==> src/rtl/wave_stim_gen.sv <==
// wave_stim_gen: multi-channel waveform stimulus source.
//   NUM_CH independent WIDTH-bit channels. Each channel is selected at run time as an
//   up-counter, a down-counter, an LFSR random source or hold. A start/stop FSM with a
//   post-start hold-off sequences the channels. The LFSRs are seeded, so the output is
//   deterministic from reset.
// Ports:
//   clk      - clock, all logic on posedge
//   reset    - synchronous, active-low
//   start    - IDLE -> HOLDOFF/RUN request, ignored while busy
//   stop     - any state -> IDLE, has priority over start
//   mode     - per-channel mode, ch c = mode[2c+1:2c]: 0 up, 1 down, 2 random, 3 hold/4-state
//   step     - increment/decrement magnitude shared by all channels
//   ch_data  - channel values, ch c = ch_data[c*WIDTH +: WIDTH]
//   ch_wrap  - one-cycle carry (up) / borrow (down) pulse per channel
//   valid    - ch_data was updated this cycle
//   busy     - FSM is in HOLDOFF or RUN
// Build option:
//   WAVE_STIM_FOUR_STATE_EN - when defined, mode 3 drives 0/1/x/z per bit from LFSR bit pairs;
//                             when undefined, mode 3 holds the channel value.
module wave_stim_gen #(
    parameter int unsigned NUM_CH    = 4,
    parameter int unsigned WIDTH     = 8,
    parameter int unsigned HOLDOFF   = 16,
    parameter logic [31:0] LFSR_SEED = 32'hACE12468
) (
    input  logic                      clk,
    input  logic                      reset,
    input  logic                      start,
    input  logic                      stop,
    input  logic [2*NUM_CH-1:0]       mode,
    input  logic [WIDTH-1:0]          step,
    output logic [NUM_CH*WIDTH-1:0]   ch_data,
    output logic [NUM_CH-1:0]         ch_wrap,
    output logic                      valid,
    output logic                      busy
);

    localparam int unsigned CNT_W     = (HOLDOFF > 1) ? $clog2(HOLDOFF) : 1;
    localparam int unsigned HOLD_LAST = (HOLDOFF > 0) ? HOLDOFF - 1 : 0;
    localparam logic [31:0] LFSR_TAPS = 32'h80200003;

    typedef enum logic [1:0] {
        ST_IDLE    = 2'd0,
        ST_HOLDOFF = 2'd1,
        ST_RUN     = 2'd2
    } state_t;

    state_t               state;
    state_t               state_nxt;
    logic [CNT_W-1:0]     hold_cnt;
    logic [CNT_W-1:0]     hold_cnt_nxt;

    logic [31:0]          lfsr     [NUM_CH];
    logic [31:0]          lfsr_nxt [NUM_CH];
    logic [NUM_CH*WIDTH-1:0] data_nxt;
    logic [NUM_CH-1:0]    wrap_nxt;

    logic                 update;
    logic                 launch;
    logic [WIDTH:0]       sum_w;
    logic [31:0]          adv_w;
    logic [WIDTH-1:0]     cur_w;

    // Per-channel seed; an all-zero seed would lock the LFSR, so it is replaced by 1.
    function automatic logic [31:0] seed_of(input int c);
        logic [31:0] s;
        s = LFSR_SEED ^ 32'(c + 1);
        return (s == 32'h0) ? 32'h1 : s;
    endfunction

    // One Galois step, right-shifting form.
    function automatic logic [31:0] lfsr_step(input logic [31:0] l);
        return (l >> 1) ^ (l[0] ? LFSR_TAPS : 32'h0);
    endfunction

`ifdef WAVE_STIM_FOUR_STATE_EN
    // Bit i of the result is chosen by LFSR bit pair {2i+1,2i} (mod 32): 00->0 01->1 10->x 11->z.
    function automatic logic [WIDTH-1:0] four_state(input logic [31:0] l);
        logic [WIDTH-1:0] r;
        r = '0;
        for (int i = 0; i < WIDTH; i++) begin
            case ({l[(2*i+1)%32], l[(2*i)%32]})
                2'b00:   r[i] = 1'b0;
                2'b01:   r[i] = 1'b1;
                2'b10:   r[i] = 1'bx;
                default: r[i] = 1'bz;
            endcase
        end
        return r;
    endfunction
`endif

    // Update edge: RUN and not being stopped. Launch edge: leaving IDLE on start.
    assign update = (state == ST_RUN) && !stop;
    assign launch = (state == ST_IDLE) && start && !stop;

    // State register.
    always_ff @(posedge clk) begin
        if (!reset) begin
            state    <= ST_IDLE;
            hold_cnt <= '0;
        end else begin
            state    <= state_nxt;
            hold_cnt <= hold_cnt_nxt;
        end
    end

    // Next-state logic; stop overrides every transition.
    always_comb begin
        state_nxt    = state;
        hold_cnt_nxt = hold_cnt;
        case (state)
            ST_IDLE: begin
                if (start) begin
                    state_nxt    = (HOLDOFF == 0) ? ST_RUN : ST_HOLDOFF;
                    hold_cnt_nxt = '0;
                end
            end
            ST_HOLDOFF: begin
                if (hold_cnt == CNT_W'(HOLD_LAST)) begin
                    state_nxt    = ST_RUN;
                    hold_cnt_nxt = '0;
                end else begin
                    hold_cnt_nxt = hold_cnt + CNT_W'(1);
                end
            end
            ST_RUN: begin
                state_nxt = ST_RUN;
            end
            default: begin
                state_nxt    = ST_IDLE;
                hold_cnt_nxt = '0;
            end
        endcase
        if (stop) begin
            state_nxt    = ST_IDLE;
            hold_cnt_nxt = '0;
        end
    end

    // Channel datapath: every LFSR advances on an update edge, whatever its channel mode.
    always_comb begin
        data_nxt = ch_data;
        wrap_nxt = '0;
        sum_w    = '0;
        adv_w    = '0;
        cur_w    = '0;
        for (int c = 0; c < NUM_CH; c++) begin
            lfsr_nxt[c] = lfsr[c];
        end
        if (launch) begin
            data_nxt = '0;
        end
        if (update) begin
            for (int c = 0; c < NUM_CH; c++) begin
                adv_w       = lfsr_step(lfsr[c]);
                lfsr_nxt[c] = adv_w;
                cur_w       = ch_data[c*WIDTH +: WIDTH];
                case (mode[2*c +: 2])
                    2'd0: begin
                        sum_w                        = {1'b0, cur_w} + {1'b0, step};
                        data_nxt[c*WIDTH +: WIDTH]   = sum_w[WIDTH-1:0];
                        wrap_nxt[c]                  = sum_w[WIDTH];
                    end
                    2'd1: begin
                        data_nxt[c*WIDTH +: WIDTH]   = cur_w - step;
                        wrap_nxt[c]                  = (step > cur_w);
                    end
                    2'd2: begin
                        data_nxt[c*WIDTH +: WIDTH]   = adv_w[WIDTH-1:0];
                    end
                    default: begin
`ifdef WAVE_STIM_FOUR_STATE_EN
                        data_nxt[c*WIDTH +: WIDTH]   = four_state(adv_w);
`else
                        data_nxt[c*WIDTH +: WIDTH]   = cur_w;
`endif
                    end
                endcase
            end
        end
    end

    // Output and LFSR registers; busy follows the next state so it rises with the launch edge.
    always_ff @(posedge clk) begin
        if (!reset) begin
            ch_data <= '0;
            ch_wrap <= '0;
            valid   <= 1'b0;
            busy    <= 1'b0;
            for (int c = 0; c < NUM_CH; c++) begin
                lfsr[c] <= seed_of(c);
            end
        end else begin
            ch_data <= data_nxt;
            ch_wrap <= wrap_nxt;
            valid   <= update;
            busy    <= (state_nxt != ST_IDLE);
            for (int c = 0; c < NUM_CH; c++) begin
                lfsr[c] <= lfsr_nxt[c];
            end
        end
    end

endmodule

==> config.mk <==
export PLATFORM = ihp-sg13g2
export DESIGN_NAME = wave_stim_gen
export DESIGN_NICKNAME = d
export VERILOG_FILES = /design/src/rtl/wave_stim_gen.sv
export SDC_FILE = /design/constraint.sdc
export NUM_CORES = 1
export LEC_CHECK = 0
export BUFFER_PORTS_ARGS = -buffer_cell sg13g2_buf_2
export CAP_MARGIN = 20
export CELL_PAD_IN_SITES_DETAIL_PLACEMENT = 1
export CELL_PAD_IN_SITES_GLOBAL_PLACEMENT = 1
export CORE_UTILIZATION = 52
export DETAILED_ROUTE_END_ITERATION = 10
export PLACE_DENSITY = 0.85
export SKIP_CTS_REPAIR_TIMING = 1
export SYNTH_ARGS = -nofsm -noshare
export SYNTH_HDL_FRONTEND = slang
export SYNTH_SLANG_ARGS = --single-unit
==> constraint.sdc <==
create_clock -name clk -period 5.27 [get_ports clk]
set_clock_uncertainty 0.15 [all_clocks]
set_input_delay 1.581 -clock clk [delete_from_list [all_inputs] [get_ports clk]]
set_output_delay 1.581 -clock clk [all_outputs]
set_load 0.01 [all_outputs]
==> ihp-sg13g2_excerpts/config.mk <==
# Some lines of ihp-sg13g2/config.mk
# The design's config.mk overrides what is set with ?=.
export DONT_USE_CELLS += \
sg13g2_lgcp_1 \
sg13g2_sighold \
sg13g2_slgcp_1 \
sg13g2_dfrbp_2
export IO_PLACER_V ?= Metal2
export IO_PLACER_H ?= Metal3
export MIN_ROUTING_LAYER    ?= Metal2
export MAX_ROUTING_LAYER    ?= Metal5
==> ihp-sg13g2_excerpts/tech.lef <==
# Some lines of ihp-sg13g2/lef/sg13g2_tech.lef
LAYER Metal2
  TYPE ROUTING ;
  DIRECTION VERTICAL ;
  PITCH 0.48 ;
  WIDTH 0.20 ;
END Metal2
LAYER Metal3
  TYPE ROUTING ;
  DIRECTION HORIZONTAL ;
  PITCH 0.42 ;
  WIDTH 0.20 ;
END Metal3
LAYER Metal4
  TYPE ROUTING ;
  DIRECTION VERTICAL ;
  PITCH 0.48 ;
  WIDTH 0.20 ;
END Metal4
LAYER Metal5
  TYPE ROUTING ;
  DIRECTION HORIZONTAL ;
  PITCH 0.42 ;
  WIDTH 0.20 ;
END Metal5
# Some lines of ihp-sg13g2/lef/sg13g2_stdcell.lef
SITE CoreSite
  CLASS CORE ;
  SIZE 0.48 BY 3.78 ;
END CoreSite
==> ihp-sg13g2_excerpts/setRC.tcl <==
# Some lines of ihp-sg13g2/setRC.tcl
# kohm/um and pF/um, for estimates until the routed wires are extracted.
set_layer_rc -layer Metal2 -resistance 2.53519E-03 -capacitance 1.69121E-04
set_layer_rc -layer Metal3 -resistance 1.54329E-03 -capacitance 1.82832E-04
set_layer_rc -layer Metal4 -resistance 6.31424E-04 -capacitance 1.66454E-04
set_layer_rc -layer Metal5 -resistance 6.84051E-04 -capacitance 8.57431E-05
set_wire_rc -signal -resistance 2.07259E-03 -capacitance 1.73072E-04
set_wire_rc -clock -resistance 2.48603E-03 -capacitance 1.44812E-04
==> ihp-sg13g2_excerpts/cells.lib <==
/* An excerpt, not the whole library; the values are those that the flow read. It holds, for a
   selection of cell families, the type with the most total area after synthesis (run 1). It also
   covers part of the worst setup path after synthesis (run 1). Some of that path's arcs have their
   delay table, with only the index points near the path's slews and loads. Other cells, attributes
   and tables are omitted. */
/* ihp-sg13g2/lib/sg13g2_stdcell_typ_1p20V_25C.lib */
library (sg13g2_stdcell_typ_1p20V_25C) {
  delay_model : table_lookup;
  capacitive_load_unit (1,pf);
  leakage_power_unit : "1pW";
  time_unit : "1ns";
  voltage_unit : "1V";
  nom_temperature : 25;
  nom_voltage : 1.2;
  operating_conditions (sg13g2_stdcell_typ_1p20V_25C) {
    process : 1;
    temperature : 25;
    voltage : 1.2;
  }
  lu_table_template (TIMING_DELAY_7x7ds1) {
    variable_1 : input_net_transition;
    variable_2 : total_output_net_capacitance;
  }
  cell (sg13g2_a21oi_1) {
    area : 9.072;
    cell_leakage_power : 114.477;
    pin (Y) {
      direction : "output";
      function : "!((A1*A2)+B1)";
      timing () {
        related_pin : "A2";
        timing_sense : negative_unate;
        timing_type : combinational;
        cell_rise (TIMING_DELAY_7x7ds1) {
          index_1 ("0.0186, 0.0966");
          index_2 ("0.001, 0.0234");
          values ( \
            "0.0549455, 0.186451", \
            "0.0831245, 0.219637" \
          );
        }
      }
    }
    pin (A1) {
      direction : "input";
      capacitance : 0.00301392;
    }
    pin (A2) {
      direction : "input";
      capacitance : 0.00304949;
    }
    pin (B1) {
      direction : "input";
      capacitance : 0.00287829;
    }
  }
  cell (sg13g2_buf_1) {
    area : 7.2576;
    cell_leakage_power : 110.317;
    pin (X) {
      direction : "output";
      function : "A";
    }
    pin (A) {
      direction : "input";
      capacitance : 0.00226339;
    }
  }
  cell (sg13g2_buf_16) {
    area : 45.36;
    pin (X) {
      direction : "output";
      function : "A";
      timing () {
        related_pin : "A";
        timing_sense : positive_unate;
        timing_type : combinational;
        cell_rise (TIMING_DELAY_7x7ds1) {
          index_1 ("0.0186, 0.0966");
          index_2 ("0.001, 0.3744");
          values ( \
            "0.0559696, 0.129942", \
            "0.09361, 0.168776" \
          );
        }
      }
    }
    pin (A) {
      direction : "input";
      capacitance : 0.0170499;
    }
  }
  cell (sg13g2_dfrbpq_1) {
    area : 48.9888;
    cell_leakage_power : 510.516;
    pin (Q) {
      direction : "output";
      function : "IQ";
    }
    pin (CLK) {
      direction : "input";
      capacitance : 0.00276968;
    }
    pin (D) {
      direction : "input";
      capacitance : 0.00141962;
    }
    pin (RESET_B) {
      direction : "input";
      capacitance : 0.00508666;
    }
    ff (IQ,IQN) {
      clear : "RESET_B'";
      clocked_on : "CLK";
      next_state : "D";
    }
  }
  cell (sg13g2_nand2_1) {
    area : 7.2576;
    cell_leakage_power : 81.2456;
    pin (Y) {
      direction : "output";
      function : "!(A*B)";
    }
    pin (A) {
      direction : "input";
      capacitance : 0.00288593;
    }
    pin (B) {
      direction : "input";
      capacitance : 0.00297812;
    }
  }
  cell (sg13g2_nor2_1) {
    area : 7.2576;
    cell_leakage_power : 82.9235;
    pin (Y) {
      direction : "output";
      function : "!(A+B)";
    }
    pin (A) {
      direction : "input";
      capacitance : 0.00304068;
    }
    pin (B) {
      direction : "input";
      capacitance : 0.00291906;
    }
  }
  cell (sg13g2_nor4_1) {
    area : 10.8864;
    pin (Y) {
      direction : "output";
      function : "!(A+B+C+D)";
      timing () {
        related_pin : "D";
        timing_sense : negative_unate;
        timing_type : combinational;
        cell_fall (TIMING_DELAY_7x7ds1) {
          index_1 ("0.0186, 0.0966");
          index_2 ("0.001, 0.0234");
          values ( \
            "0.0254532, 0.076734", \
            "0.0511428, 0.123533" \
          );
        }
      }
    }
    pin (A) {
      direction : "input";
      capacitance : 0.00298675;
    }
    pin (B) {
      direction : "input";
      capacitance : 0.003003;
    }
    pin (C) {
      direction : "input";
      capacitance : 0.00297233;
    }
    pin (D) {
      direction : "input";
      capacitance : 0.00283259;
    }
  }
  cell (sg13g2_o21ai_1) {
    area : 9.072;
    pin (Y) {
      direction : "output";
      function : "!((A1+A2)*B1)";
      timing () {
        related_pin : "A1";
        timing_sense : negative_unate;
        timing_type : combinational;
        cell_rise (TIMING_DELAY_7x7ds1) {
          index_1 ("0.0186, 0.0966");
          index_2 ("0.001, 0.0234");
          values ( \
            "0.0668415, 0.223627", \
            "0.0953483, 0.256032" \
          );
        }
      }
    }
    pin (A1) {
      direction : "input";
      capacitance : 0.00337155;
    }
    pin (A2) {
      direction : "input";
      capacitance : 0.0033406;
    }
    pin (B1) {
      direction : "input";
      capacitance : 0.00320963;
    }
  }
  cell (sg13g2_or4_1) {
    area : 14.5152;
    pin (X) {
      direction : "output";
      function : "(A+B+C+D)";
      timing () {
        related_pin : "B";
        timing_sense : positive_unate;
        timing_type : combinational;
        cell_fall (TIMING_DELAY_7x7ds1) {
          index_1 ("0.0186, 0.0966");
          index_2 ("0.001, 0.0234");
          values ( \
            "0.181325, 0.268258", \
            "0.207851, 0.294941" \
          );
        }
      }
    }
    pin (A) {
      direction : "input";
      capacitance : 0.00258785;
    }
    pin (B) {
      direction : "input";
      capacitance : 0.00249715;
    }
    pin (C) {
      direction : "input";
      capacitance : 0.00246439;
    }
    pin (D) {
      direction : "input";
      capacitance : 0.00238229;
    }
  }
}
Yosys cells after proc, flatten, opt, wreduce, memory -nomap -nowiden
Memory sizes are Yosys's and may differ from the RTL's.
Index checks and enable logic that the tools add are counted.

word-level totals
  input bits = 20
  output and inout port bits = 38
  word-level logic and storage cells = 95
  memories = 1
  register bits = 44
  bits in writable memories = 128

memory list
  name  depth  width  rd ports  clocked after Yosys merged registers in  wr ports  line  text
  lfsr  4      32     4         0                                        4         53    logic [31:0] lfsr [NUM_CH];

operators by class
  reductions and logical operators = 18
  bitwise logic cells = 10
  $lt $le $gt $ge = 4
  equality and inequality tests = 16
  add/subtract/negate cells = 9
  muxes and demuxes = 28

operators with widths
  kind                 count
  $mux 32              10
  $mux 128             1
  $xor 31x32->32       4
  $pmux 8 s3           4
  $add 8x8->9          4
  $gt 8x8->1           4
  $sub 8x8->8          4
  $ne 4x1->1 const B   4
  $pmux 4 s3           1
  $reduce_and 2->1     6
  $eq 2x1->1 const B   5
  $eq 2x2->1 const B   5
  $logic_not 2->1      5
  $mux 4               2
  $pmux 1 s2           4
  $mux 2               3
  $pmux 2 s3           1
  $add 4x1->4 const B  1
  $eq 4x4->1 const B   1
  $or 1x1->1           4
  $reduce_bool 2->1    2
  $logic_and 1x1->1    3
  $mux 1               2
  $ne 2x2->1 const B   1
  other kinds (3)      4

Logic depth before layout (Yosys ltp)
Gate-level depths: netlist (run 1).

  word-level depth = 5
  gate-level depth with buffers = 11
  mapped depth without buffers = 8

Worst setup path before layout (run 1)
OpenSTA, ideal clock, no wires.

  path type = input -> register
  start = in step[1]
  end = reg ch_data[7]
  library setup time = 139 ps
  data required time = 4981 ps
  buffers on the path = 2
  arrival time = 2577 ps
  setup slack = 2404 ps
  stages on the path = 10
  path through = buf_16 -> buf_16 -> a22oi_1 -> o21ai_1 -> a22oi_1 -> a21o_2 -> or4_1 -> a21oi_1 -> nor4_1 -> a221oi_1

between the ends
  cells in the longest elaborated chain, start to end = 3
  elaborated cells between the ends (all ways) = 4
  those cells by class = 2 x add/sub; 2 x mux

RTL lines
  element                                            line      text
  start, declared                                    31        input logic [WIDTH-1:0] step,
  $sub 8x8->8 / $add 8x8->9 (equally long branches)  166, 161
  $pmux 8 s3 (*)                                     159       case (mode[2*c +: 2])
  $mux 32 (*)                                        154       if (update) begin
  end signal, assigned                               195       ch_data <= data_nxt;
  end, declared                                      32        output logic [NUM_CH*WIDTH-1:0] ch_data,

Mark *: on every way between the ends. The rest lies on a longest branch, timed or not.
A chain may end at the register's enable or synchronous reset.

Cells and area after synthesis (run 1), for the excerpt's cell types
cells by type
  cell              count  total area (µm²)
  dfrbpq_1          172    8426.1
  nand2_1           312    2264.4
  a21oi_1           142    1288.2
  buf_1             91     660.4
  nor2_1            86     624.2
  o21ai_1           65     589.7
  buf_16            2      90.7
  nor4_1            8      87.1
  or4_1             1      14.5
  other types (28)  449    4939.3
  total             1328   18984.5

Cell delays on the worst setup path before layout (run 1)
OpenSTA, ideal clock, no wires.

launch
  path type = input -> register
  arrival at the input port = 1.5810 ns

arcs
  cell      arc    transitions  input transition (ns)  fanout  load capacitance (pF)  arc delay (ns)
  buf_16    A->X   rise->rise   0.0000                 9       0.0385                 0.0544
  buf_16    A->X   rise->rise   0.0227                 10      0.0349                 0.0647
  a22oi_1   A2->Y  rise->fall   0.0228                 2       0.0064                 0.0728
  o21ai_1   A1->Y  fall->rise   0.0680                 1       0.0031                 0.0997
  a22oi_1   B2->Y  rise->fall   0.0710                 2       0.0085                 0.0868
  a21o_2    A1->X  fall->fall   0.0847                 3       0.0140                 0.1640
  or4_1     B->X   fall->fall   0.0472                 1       0.0030                 0.1988
  a21oi_1   A2->Y  fall->rise   0.0426                 1       0.0029                 0.0750
  nor4_1    D->Y   rise->fall   0.0647                 1       0.0030                 0.0462
  a221oi_1  A2->Y  fall->rise   0.0468                 1       0.0014                 0.1332

end of the path
  arrival time = 2.5766 ns
  data required time = 4.9811 ns
  setup slack = 2.4045 ns

==> flow_summary.ini, run 1 <==
[clock_network]
numCtsBuffers = 49
cts_htree_levels = 5
clk_pin_slew_ps = 30
cts_tree = done
clk_latency_ps = 370
root_buffer = buf_8
numClockSinks = 172
clk_path_buf_depth = 3

[hold_path]
min_path_type = flip-flop to flip-flop
holdCritStartpoint = lfsr[1][25]

[detailed_routing]
vias = 9740
drc = 0
avgRoutedWirePerCell_um = 25.6
dr.pass1.iters = 5
drt_iter0_markers = 576
avgViaCountPerCell = 6.03
wl_um = 41300
ant_nets = 0

[critical_path]
slowest_stage = buf_1
end_kind = flip-flop
critPathMaxFanout = 8
worstPathCellList = buf_2 -> nor2_1 -> and2_1 -> buf_1 -> buf_1 -> buf_1 -> buf_1 -> buf_1 -> buf_1 -> nand2_1 -> a21oi_1
cp_num_buf_inv = 7
crit_arrival_ps = 3400
crit_required_ps = 5370
path_delay_family = buffers and inverters
start_kind = primary input
r2r_setup_slack_ps = 3020
cpMostUsedCell = buf_1
crit_start = stop
max_stage_delay_ps = 230
r2r_start = state[0]
criticalPathCategory = primary input to flip-flop

[synth]
synthDistinctLibCells = 37
syn_inst = 1328
synth_top_cell_area_share_pct = 44.4
synth_area_per_cell_um2 = 14.3
yosys.area.top_type = dfrbpq_1
synth-seq-cells = 172
synthTopCellsByArea = dfrbpq_1 44%, nand2_1 12%, a21oi_1 6.8%
synth_area_um2 = 19000
yosys_warnings = 1
ys_seq_area_share_pct = 44.4

[floorplan]
die_area_um2 = 51100
core_um2 = 36000
initial_core_util_pct = 52.7
row_count = 50
die_w_um = 226
die_h_um = 226
num_io_pins = 58
tapCellCount = 0

[placed_design]
dp_hpwl_um = 30800
io_buffers = 57
dp_cells = 1553
preCtsSetupSlack_ps = 1620
place.gp.congestion = 0.454
place_area_um2 = 20500

[timing]
slew_viol_final = 0
relSlewSlack_pct = 81.0
drv_fanout = 1
setup_viol_count_final = 0
final_min_period_over_clock_period_pct = 62.7
timing.final.hold_violations = 0
fin_crit_ps = 3300
maxClockFrequency_mhz = 303
fin_ws_ps = 1970
worst_slew_pin_slew_ps = 478
grt_setup_unrepaired = false
setup_tns_ps = 0

[power]
pwr-share-clk_pct = 42.2
switching_power_w = 0.000550
ir_worst_vdd_mv = 3.07
powerDensity_nw_per_um2 = 145
p_int_w = 0.00266
finalPower_w = 0.00321
leakagePower_nw = 803
swShare_pct = 17.2
combPwrFrac_pct = 4.6
seq_power_share_pct = 53.2

[cells_and_area]
final_cell_area_um2 = 22100
antenna_cells = 0
fin_nets = 1624
drive_gt1_share_pct = 7.56
fin_cells = 1614
syn_to_final_growth_pct = 16.3

[global_route]
grt_max_degree = 17
grt_remaining_overflow = 0
grt_pass1_vias = 9907
antenna_found_initial = 0
grt_pass1_wl_um = 66300
groute.usage.overall_pct = 10.8

[job]
cap_viol_max_count = 0

[run_status]
status = finished, violations left
violations = fanout limit
## worst register-to-register path, stage delays in order (launching register included)
cell	delay [ps]
dfrbpq_1	210
nor2_1	160
and2_1	190
buf_1	210
buf_1	230
buf_1	210
buf_1	170
buf_1	210
buf_1	210
nand2_1	100
a21oi_1	70
## cell families after synthesis
kind of cell | synth area share, %
xor gates and xnor gates | 5.81
DFF | 44.4
muxes | 1.24
buffers and inverters | 6.73
other | 0.0382
AOI/OAI and AO/OA | 15.2
and+or+nand+nor | 26.6
## through the flow
stage | util [%] | hold slack [ps]
finish | 61.3 | 140
global route | 61.3 | 155
CTS | 61.3 | 142
detailed placement | 56.9 | 134
global placement | 56.9 | 127
floorplan | - | 123
## flip-flops by register name (all words and copies together), names as in the netlist
name and cells:
lfsr 128, ch_wrap 4, ch_data 32, hold_cnt 4, state 2, valid 1, busy 1
## cells in the final DEF (no fill, tap or decap), types with 4 or more instances in the layout
cell	instances
a221oi_1	26
xor2_1	38
buf_16	16
or2_1	11
a21oi_2	6
nand2b_1	35
and3_1	4
nor4_1	8
nor2b_1	24
buf_2	57
buf_8	33
nand2_1	312
and2_1	23
buf_1	118
nand4_1	6
nor2_1	86
dfrbpq_1	172
nor3_1	16
nand3_1	88
inv_1	45
tiehi	172
xnor2_1	38
mux2_1	13
o21ai_1	65
a22oi_1	36
a21o_1	9
a21oi_1	142
## routing by layer
layer | vias up | track usage [%] | wire [µm] | share of wire (%)
Metal1 | 4967 | - | - | -
Metal2 | 4509 | 28.9 | 23100 | 56
Metal3 | 260 | 15.4 | 16700 | 40
Metal4 | 4 | 0.172 | 1570 | 3.8
Metal5 | - | 0 | 7 | 0.017
## layout make-up
| type | count | area (µm²) |
|---|---|---|
| Multi-Input combinational cell | 1001 | 9280 |
| Clock buffer | 49 | 1500 |
| Inverter | 33 | 180 |
| Clock inverter | 12 | 65.3 |
| Tie cell | 172 | 1250 |
| Fill cell | 2516 | 13900 |
| Sequential cell | 172 | 8430 |
| Timing Repair Buffer | 175 | 1370 |
## worst paths after layout
| path | to | depth (start not counted) |
|---|---|---|
| hold / removal | lfsr[1][24] | 2 |
| setup / recovery | lfsr[0][15] | 11 |
| hold reg to reg | lfsr[1][24] | 2 |
| setup reg to reg | lfsr[0][15] | 10 |
## power groups by stage
stage	sequential [W]	clock, W	combinational [W]
6_report	0.00171	0.00136	0.000146
3_5_place_dp	0.00172	0	0.000140
5_1_grt	0.00170	0.00143	0.000162
3_3_place_gp	0.00172	0	0.000136
4_1_cts	0.00171	0.00137	0.000141
2_1_floorplan	0.00172	0	0.000107
## cell usage after synthesis
cell type,n
a21o_1,9
a21o_2,2
a21oi_1,142
a21oi_2,6
a221oi_1,26
a22oi_1,36
and2_1,23
and3_1,4
buf_1,91
buf_16,2
buf_2,16
buf_4,9
buf_8,3
dfrbpq_1,172
inv_1,33
mux2_1,13
nand2_1,312
nand2_2,1
nand2b_1,35
nand3_1,88
nand3b_1,2
nand4_1,6
nor2_1,86
nor2_2,1
nor2b_1,24
nor2b_2,3
nor3_1,16
nor3_2,2
nor4_1,8
nor4_2,1
o21ai_1,65
or2_1,11
or3_1,2
or4_1,1
tiehi,1
xnor2_1,38
xor2_1,38
Power figures use the tool's default switching activity.
==> run 2: changes to the inputs <==
--- a/config.mk
+++ b/config.mk
@@ -9,9 +9,9 @@
 export CAP_MARGIN = 20
 export CELL_PAD_IN_SITES_DETAIL_PLACEMENT = 1
 export CELL_PAD_IN_SITES_GLOBAL_PLACEMENT = 1
-export CORE_UTILIZATION = 52
+export CORE_UTILIZATION = 44
 export DETAILED_ROUTE_END_ITERATION = 10
-export PLACE_DENSITY = 0.85
+export PLACE_DENSITY = 0.76
 export SKIP_CTS_REPAIR_TIMING = 1
 export SYNTH_ARGS = -nofsm -noshare
 export SYNTH_HDL_FRONTEND = slang
==> constraint.sdc (replaced) <==
create_clock -name clk -period 2.75 [get_ports clk]
set_clock_uncertainty 0.15 [all_clocks]
set_input_delay 0.825 -clock clk [delete_from_list [all_inputs] [get_ports clk]]
set_output_delay 0.825 -clock clk [all_outputs]
set_load 0.01 [all_outputs]
==> run 2 against run 1 <==
Net effect: via count down 3.4%; clock power up 92%; flip-flop and latch count unchanged; sequential power up 91%; first-iteration DRC count down 22%; sequential share of layout area down 0.36 points; the flow still finishes with violations (fanout limit); global-route usage down 1.5 points; register-to-register slack worse by 2000 ps; hold slack better by 0.87 ps; non-clock buffer count up 25; critical path depth down 1; die area up 15%.
==> flow_summary.ini, run 2 (same netlist as run 1, synthesis figures left out) <==
[clock_network]
cts_htree_levels = 5
root_buffer = buf_8
clk_path_buf_depth = 3
cts_tree = done
clk_pin_slew_ps = 30
numCtsBuffers = 49
clk_latency_ps = 380
numClockSinks = 172

[timing]
setup_viol_count_final = 0
fin_crit_ps = 2110
drv_fanout = 1
setup_tns_ps = 0
final_min_period_over_clock_period_pct = 76.8
timing.final.hold_violations = 0
maxClockFrequency_mhz = 474
grt_setup_unrepaired = false
relSlewSlack_pct = 82.8
worst_slew_pin_slew_ps = 431
slew_viol_final = 0

[global_route]
grt_pass1_wl_um = 65300
grt_pass1_vias = 10100
grt_remaining_overflow = 0
groute.usage.overall_pct = 9.25
antenna_found_initial = 0
grt_max_degree = 17

[cells_and_area]
final_cell_mix = 312 x nand2_1, 172 x dfrbpq_1, 172 x tiehi
fin_nets = 1649
largestRegisters = lfsr: 128 flops, ch_data: 32 flops
antenna_cells = 0
top_register = lfsr
drive_gt1_share_pct = 8.24
syn_to_final_growth_pct = 17.4
filler_cell_count = 2991
final_common_cell = nand2_1
final_core_util_pct = 52.6
largest_reg_flops = 128

[critical_path]
worstPathCellList = buf_2 -> buf_1 -> nor2b_2 -> a21oi_2 -> o21ai_1 -> a21oi_2 -> a21o_1 -> mux2_1 -> nand2_1 -> a221oi_1
critPathMaxFanout = 8
crit_required_ps = 2820
max_stage_delay_ps = 200
start_kind = primary input
cp_num_buf_inv = 2
slowest_stage = a21o_1
end_kind = flip-flop
r2r_start = ch_data[25]
path_delay_family = compound AO/OA/AOI/OAI gates
r2r_setup_slack_ps = 1000
cpMostUsedCell = a21oi_2
criticalPathCategory = primary input to flip-flop
crit_arrival_ps = 2190
r2r-end = ch_data[29]
reg2reg_depth = 9

[run_status]
violations = fanout limit
status = finished, violations left

[placed_design]
place.gp.congestion = 0.449
dp_hpwl_um = 31400
io_buffers = 57

[floorplan]
tapCellCount = 0
die_h_um = 243
die_area_um2 = 58900
core_um2 = 42300
initial_core_util_pct = 44.9
num_io_pins = 58
row_count = 54
die_w_um = 243

[detailed_routing]
dr.pass1.iters = 5
drt_iter0_markers = 451
vias = 9413
avgRoutedWirePerCell_um = 24.7
wl_um = 40500
drc = 0
avgViaCountPerCell = 5.74
ant_nets = 0

[power]
ir_worst_vdd_mv = 12.5
powerDensity_nw_per_um2 = 276
leakagePower_nw = 1200

[hold_path]
holdCritStartpoint = lfsr[3][26]
worst_hold_path.endpoint = lfsr[3][25]
holdPathStages = 2
min_path_type = flip-flop to flip-flop

[job]
cap_viol_max_count = 0
run 2: cell types whose count changed in the layout (fill, tap and decap cells not counted), sizes merged:
cell / change
buf: +25
run 2: through the flow:
stage | setup WS, ps | instance area, µm² | hold slack, ps | instances | power (W)
5_1_grt | 512 | 22300 | 160 | 1639 | 0.00634
3_3_place_gp | 282 | 20700 | 129 | 1578 | 0.00356
6_report | 639 | 22300 | 141 | 1639 | 0.00616
2_1_floorplan | 640 | 20200 | 123 | 1499 | 0.00350
4_1_cts | 659 | 22300 | 129 | 1639 | 0.00619
3_5_place_dp | 265 | 20700 | 133 | 1578 | 0.00357
run 2: worst min-delay path, delay by kind of cell (launching register included):
kind             cells  cell delay [ps]
flip-flops           1              170
AND/OR/NAND/NOR      1               40
AO/OA/AOI/OAI        1               50
run 2: cell type report:
class                   instances  area, µm²  area share [%]
multi-input cells            1001       9280            41.6
clock inverters                12       65.3           0.293
repair buffers                200       1580            7.11
clock buffers                  49       1500            6.75
inverters                      33        180           0.806
flip-flops and latches        172       8430            37.8
tie cells                     172       1250            5.60
run 2: how the worst max path moves through the flow:
stage / from / end / slack (ps) / depth (start not counted)
floorplan: step[1] / ch_data[7] / 640 / 10
detailed placement: step[1] / ch_data[7] / 260 / 10
CTS: step[1] / ch_data[7] / 660 / 10
global route: step[1] / ch_wrap[0] / 510 / 10
global placement: step[1] / ch_data[7] / 280 / 10
finish: step[1] / ch_data[7] / 640 / 10
run 2: report_power, final:
| group | switching, W | internal [W] |
|---|---|---|
| clock | 0.000869 | 0.00174 |
| sequential | 0.00000106 | 0.00327 |
| combinational | 0.000193 | 0.0000878 |
| total | 0.00106 | 0.00510 |
run 2: metal layers:
layer   global-route usage (%)  vias to the layer above  routed length [µm]  part of all wire, %
Metal5                       0                        -                   0                    0
Metal4                   0.274                        0                 955                  2.4
Metal3                    14.4                      131               17400                   43
Metal2                    23.3                     4265               22200                   55
Metal1                       -                     5017                   -                    -
==> run 3: changes to the inputs <==
--- a/config.mk
+++ b/config.mk
@@ -5,11 +5,12 @@
 export SDC_FILE = /design/constraint.sdc
 export NUM_CORES = 1
 export LEC_CHECK = 0
+export ABC_AREA = 1
 export BUFFER_PORTS_ARGS = -buffer_cell sg13g2_buf_2
 export CAP_MARGIN = 20
 export CELL_PAD_IN_SITES_DETAIL_PLACEMENT = 1
 export CELL_PAD_IN_SITES_GLOBAL_PLACEMENT = 1
-export CORE_UTILIZATION = 44
+export CORE_UTILIZATION = 43
 export DETAILED_ROUTE_END_ITERATION = 10
 export PLACE_DENSITY = 0.76
 export SKIP_CTS_REPAIR_TIMING = 1
==> constraint.sdc (replaced) <==
create_clock -name clk -period 1.7 [get_ports clk]
set_clock_uncertainty 0.15 [all_clocks]
set_input_delay 0.51 -clock clk [delete_from_list [all_inputs] [get_ports clk]]
set_output_delay 0.51 -clock clk [all_outputs]
set_load 0.01 [all_outputs]
==> run 3 against run 2 <==
Net effect: the flow still finishes with violations (fanout limit); wire length fell by 5.7%; non-clock buffer count rose by 122; register-to-register slack got worse by 910 ps; design area fell by 0.55%; synthesized area fell by 9.8%; hold slack got worse by 9.1 ps; power rose by 61%; critical path depth rose by 7; largest power group unchanged.
==> flow_summary.ini, run 3 <==
[run_status]
status = finished, violations left
violations = fanout limit

[synth]
synth.most_common_cell = nand2_1
synth_area_per_cell_um2 = 14.3
yosys.area.top_type = dfrbpq_1
synth_comb_area_leader = simple AND/OR/NAND/NOR gates
synthTopCellsByArea = dfrbpq_1 49%, a21oi_1 9.4%, nand2_1 8.5%
yosys_warnings = 1
synth_area_um2 = 17100
ys_seq_area_share_pct = 49.2
synth_commonest_cells = 200 x nand2_1, 178 x a21oi_1, 172 x dfrbpq_1
synth-simple-area-share_pct = 20.9
synthMuxAreaShare_pct = 0
synth-seq-cells = 172
synth_top_cell_area_share_pct = 49.2
synthDistinctLibCells = 31
synthXorXnorAreaFrac_pct = 3.05
syn_inst = 1193
synth-compound-area-share_pct = 18.7
yosys_most_used_dff = dfrbpq_1

[job]
cap_viol_max_count = 0

[power]
leakagePower_nw = 1000
finalPower_w = 0.00994
p_int_w = 0.00826
seq_power_share_pct = 53.2
switching_power_w = 0.00168
swShare_pct = 16.9
combPwrFrac_pct = 4.7
ir_worst_vdd_mv = 17.2
pwr-share-clk_pct = 42.1
powerDensity_nw_per_um2 = 449

[timing]
final_min_period_over_clock_period_pct = 97.5
fin_ws_ps = 42.1
whs_ps = 132
worst_slew_pin_slew_ps = 417
timing.final.hold_violations = 0
drv_fanout = 1
fin_crit_ps = 1660
maxClockFrequency_mhz = 603
slew_viol_final = 0
setup_viol_count_final = 0
relSlewSlack_pct = 83.4

[detailed_routing]
drc = 0
wl_metal2_um = 21300
wl_um = 38200
vias = 8927
dr.pass1.iters = 4
dr_wl_metal3_um = 16200
ant_nets = 0
avgRoutedWirePerCell_um = 22.7
avgViaCountPerCell = 5.30
metal4_length_um = 740
drt_iter0_markers = 373

[clock_network]
root_buffer = buf_8
clk_pin_slew_ps = 30
numClockSinks = 172
clk_path_buf_depth = 3
numCtsBuffers = 49
cts_htree_levels = 5
cts_tree = done
clk_latency_ps = 370

[cells_and_area]
largestRegisters = lfsr: 128 flops, ch_data: 32 flops
top_register = lfsr
multi_input_area_um2 = 7320
drive_gt1_share_pct = 12.9
final_cell_mix = 225 x buf_1, 193 x nand2_1, 178 x a21oi_1
fin_nets = 1693
antenna_cells = 0
final_common_cell = buf_1
largest_reg_flops = 128
filler_cell_count = 2813
final_cell_area_um2 = 22200
syn_to_final_growth_pct = 29.5
seq_area_um2 = 8440

[placed_design]
place_area_um2 = 20400
preCtsSetupSlack_ps = -328
place.gp.congestion = 0.439
io_buffers = 57
dp_hpwl_um = 29200

[floorplan]
num_io_pins = 58
die_h_um = 235
die_area_um2 = 55000
core_um2 = 39200
tapCellCount = 0
row_count = 52
die_w_um = 235
initial_core_util_pct = 43.7

[critical_path]
end_kind = flip-flop
start_kind = primary input
crit_arrival_ps = 1760
crit_required_ps = 1800
critPathMaxFanout = 5
criticalPathCategory = primary input to flip-flop

[global_route]
grt_pass1_vias = 9482
grt_pass1_wl_um = 61400
grt_remaining_overflow = 0
groute.usage.overall_pct = 9.43
grt_max_degree = 17
antenna_found_initial = 0

[hold_path]
min_path_type = flip-flop to flip-flop
## run 3: changes by cell type in the layout (fill, tap and decap cells not counted), moves of 25 or more
cell      delta
a21oi_1     +36
nand2_2     +47
a221oi_1    -26
buf_1       +95
inv_1      +106
a22oi_1     -33
o21ai_1     +91
nand2_1    -119
xor2_1      -25
nor2_1      -46
## run 3: power groups by stage
stage	Clock (W)	Combinational (W)	Sequential [W]
after floorplan	0	0.000286	0.00533
after global placement	0	0.000432	0.00533
after detailed placement	0	0.000442	0.00533
after CTS	0.00426	0.000446	0.00529
after global routing	0.00447	0.000526	0.00528
final	0.00419	0.000463	0.00529
## run 3: final timing paths
| kind | startpoint | endpoint | slack, ps | depth (start not counted) |
|---|---|---|---|---|
| worst min-delay path | lfsr[3][9] | lfsr[3][8] | 130 | 2 |
| worst max register to register | ch_data[1] | ch_data[6] | 90 | 15 |
| worst min register to register | lfsr[3][9] | lfsr[3][8] | 130 | 2 |
| worst max-delay path | step[1] | ch_data[6] | 40 | 17 |
## run 3: final cells by class
type	instances	area share [%]
Sequential cell	172	38.1
Tie cell	172	5.63
Clock inverter	12	0.295
Clock buffer	49	6.79
Timing Repair Buffer	322	12.6
Inverter	144	3.59
Multi-Input combinational cell	812	33.0
## run 3: logic make-up (layout without fill, tap and decap cells)
family | count (synthesis) | after routing
other | 1 | 172
AND/OR/NAND/NOR | 429 | 429
XOR/XNOR | 36 | 36
AO/OA/AOI/OAI | 347 | 347
buffers and inverters | 208 | 527
flip-flops | 172 | 172
## run 3: worst max-delay path: stages
cell and delay, ps:
buf_8 70, buf_8 80, xnor2_1 130, nand2_2 90, nand3_1 80, nand3_1 120, o21ai_1 100, nand2_2 90
nand2_2 40, nand2_2 60, nand2_2 40, nand2_2 60, buf_1 70, nand3_1 40, nand3_1 90, nand2_1 50
a21oi_1 60
## run 3: per-layer routing
metal   share of wire, %  global-route usage, %  vias up
Metal3                42                   14.4      117
Metal5             0.018                      0        -
Metal4               1.9                  0.190        2
Metal2                56                   24.1     3956
Metal1                 -                      -     4852
## run 3: stage by stage
step / util [%] / instances / setup TNS, ps
2_1_floorplan: - / 1364 / -688
3_3_place_gp: 52.2 / 1610 / -3920
3_5_place_dp: 52.2 / 1610 / -6620
4_1_cts: 56.2 / 1671 / -16.1
5_1_grt: 56.6 / 1683 / -121
6_report: 56.6 / 1683 / 0
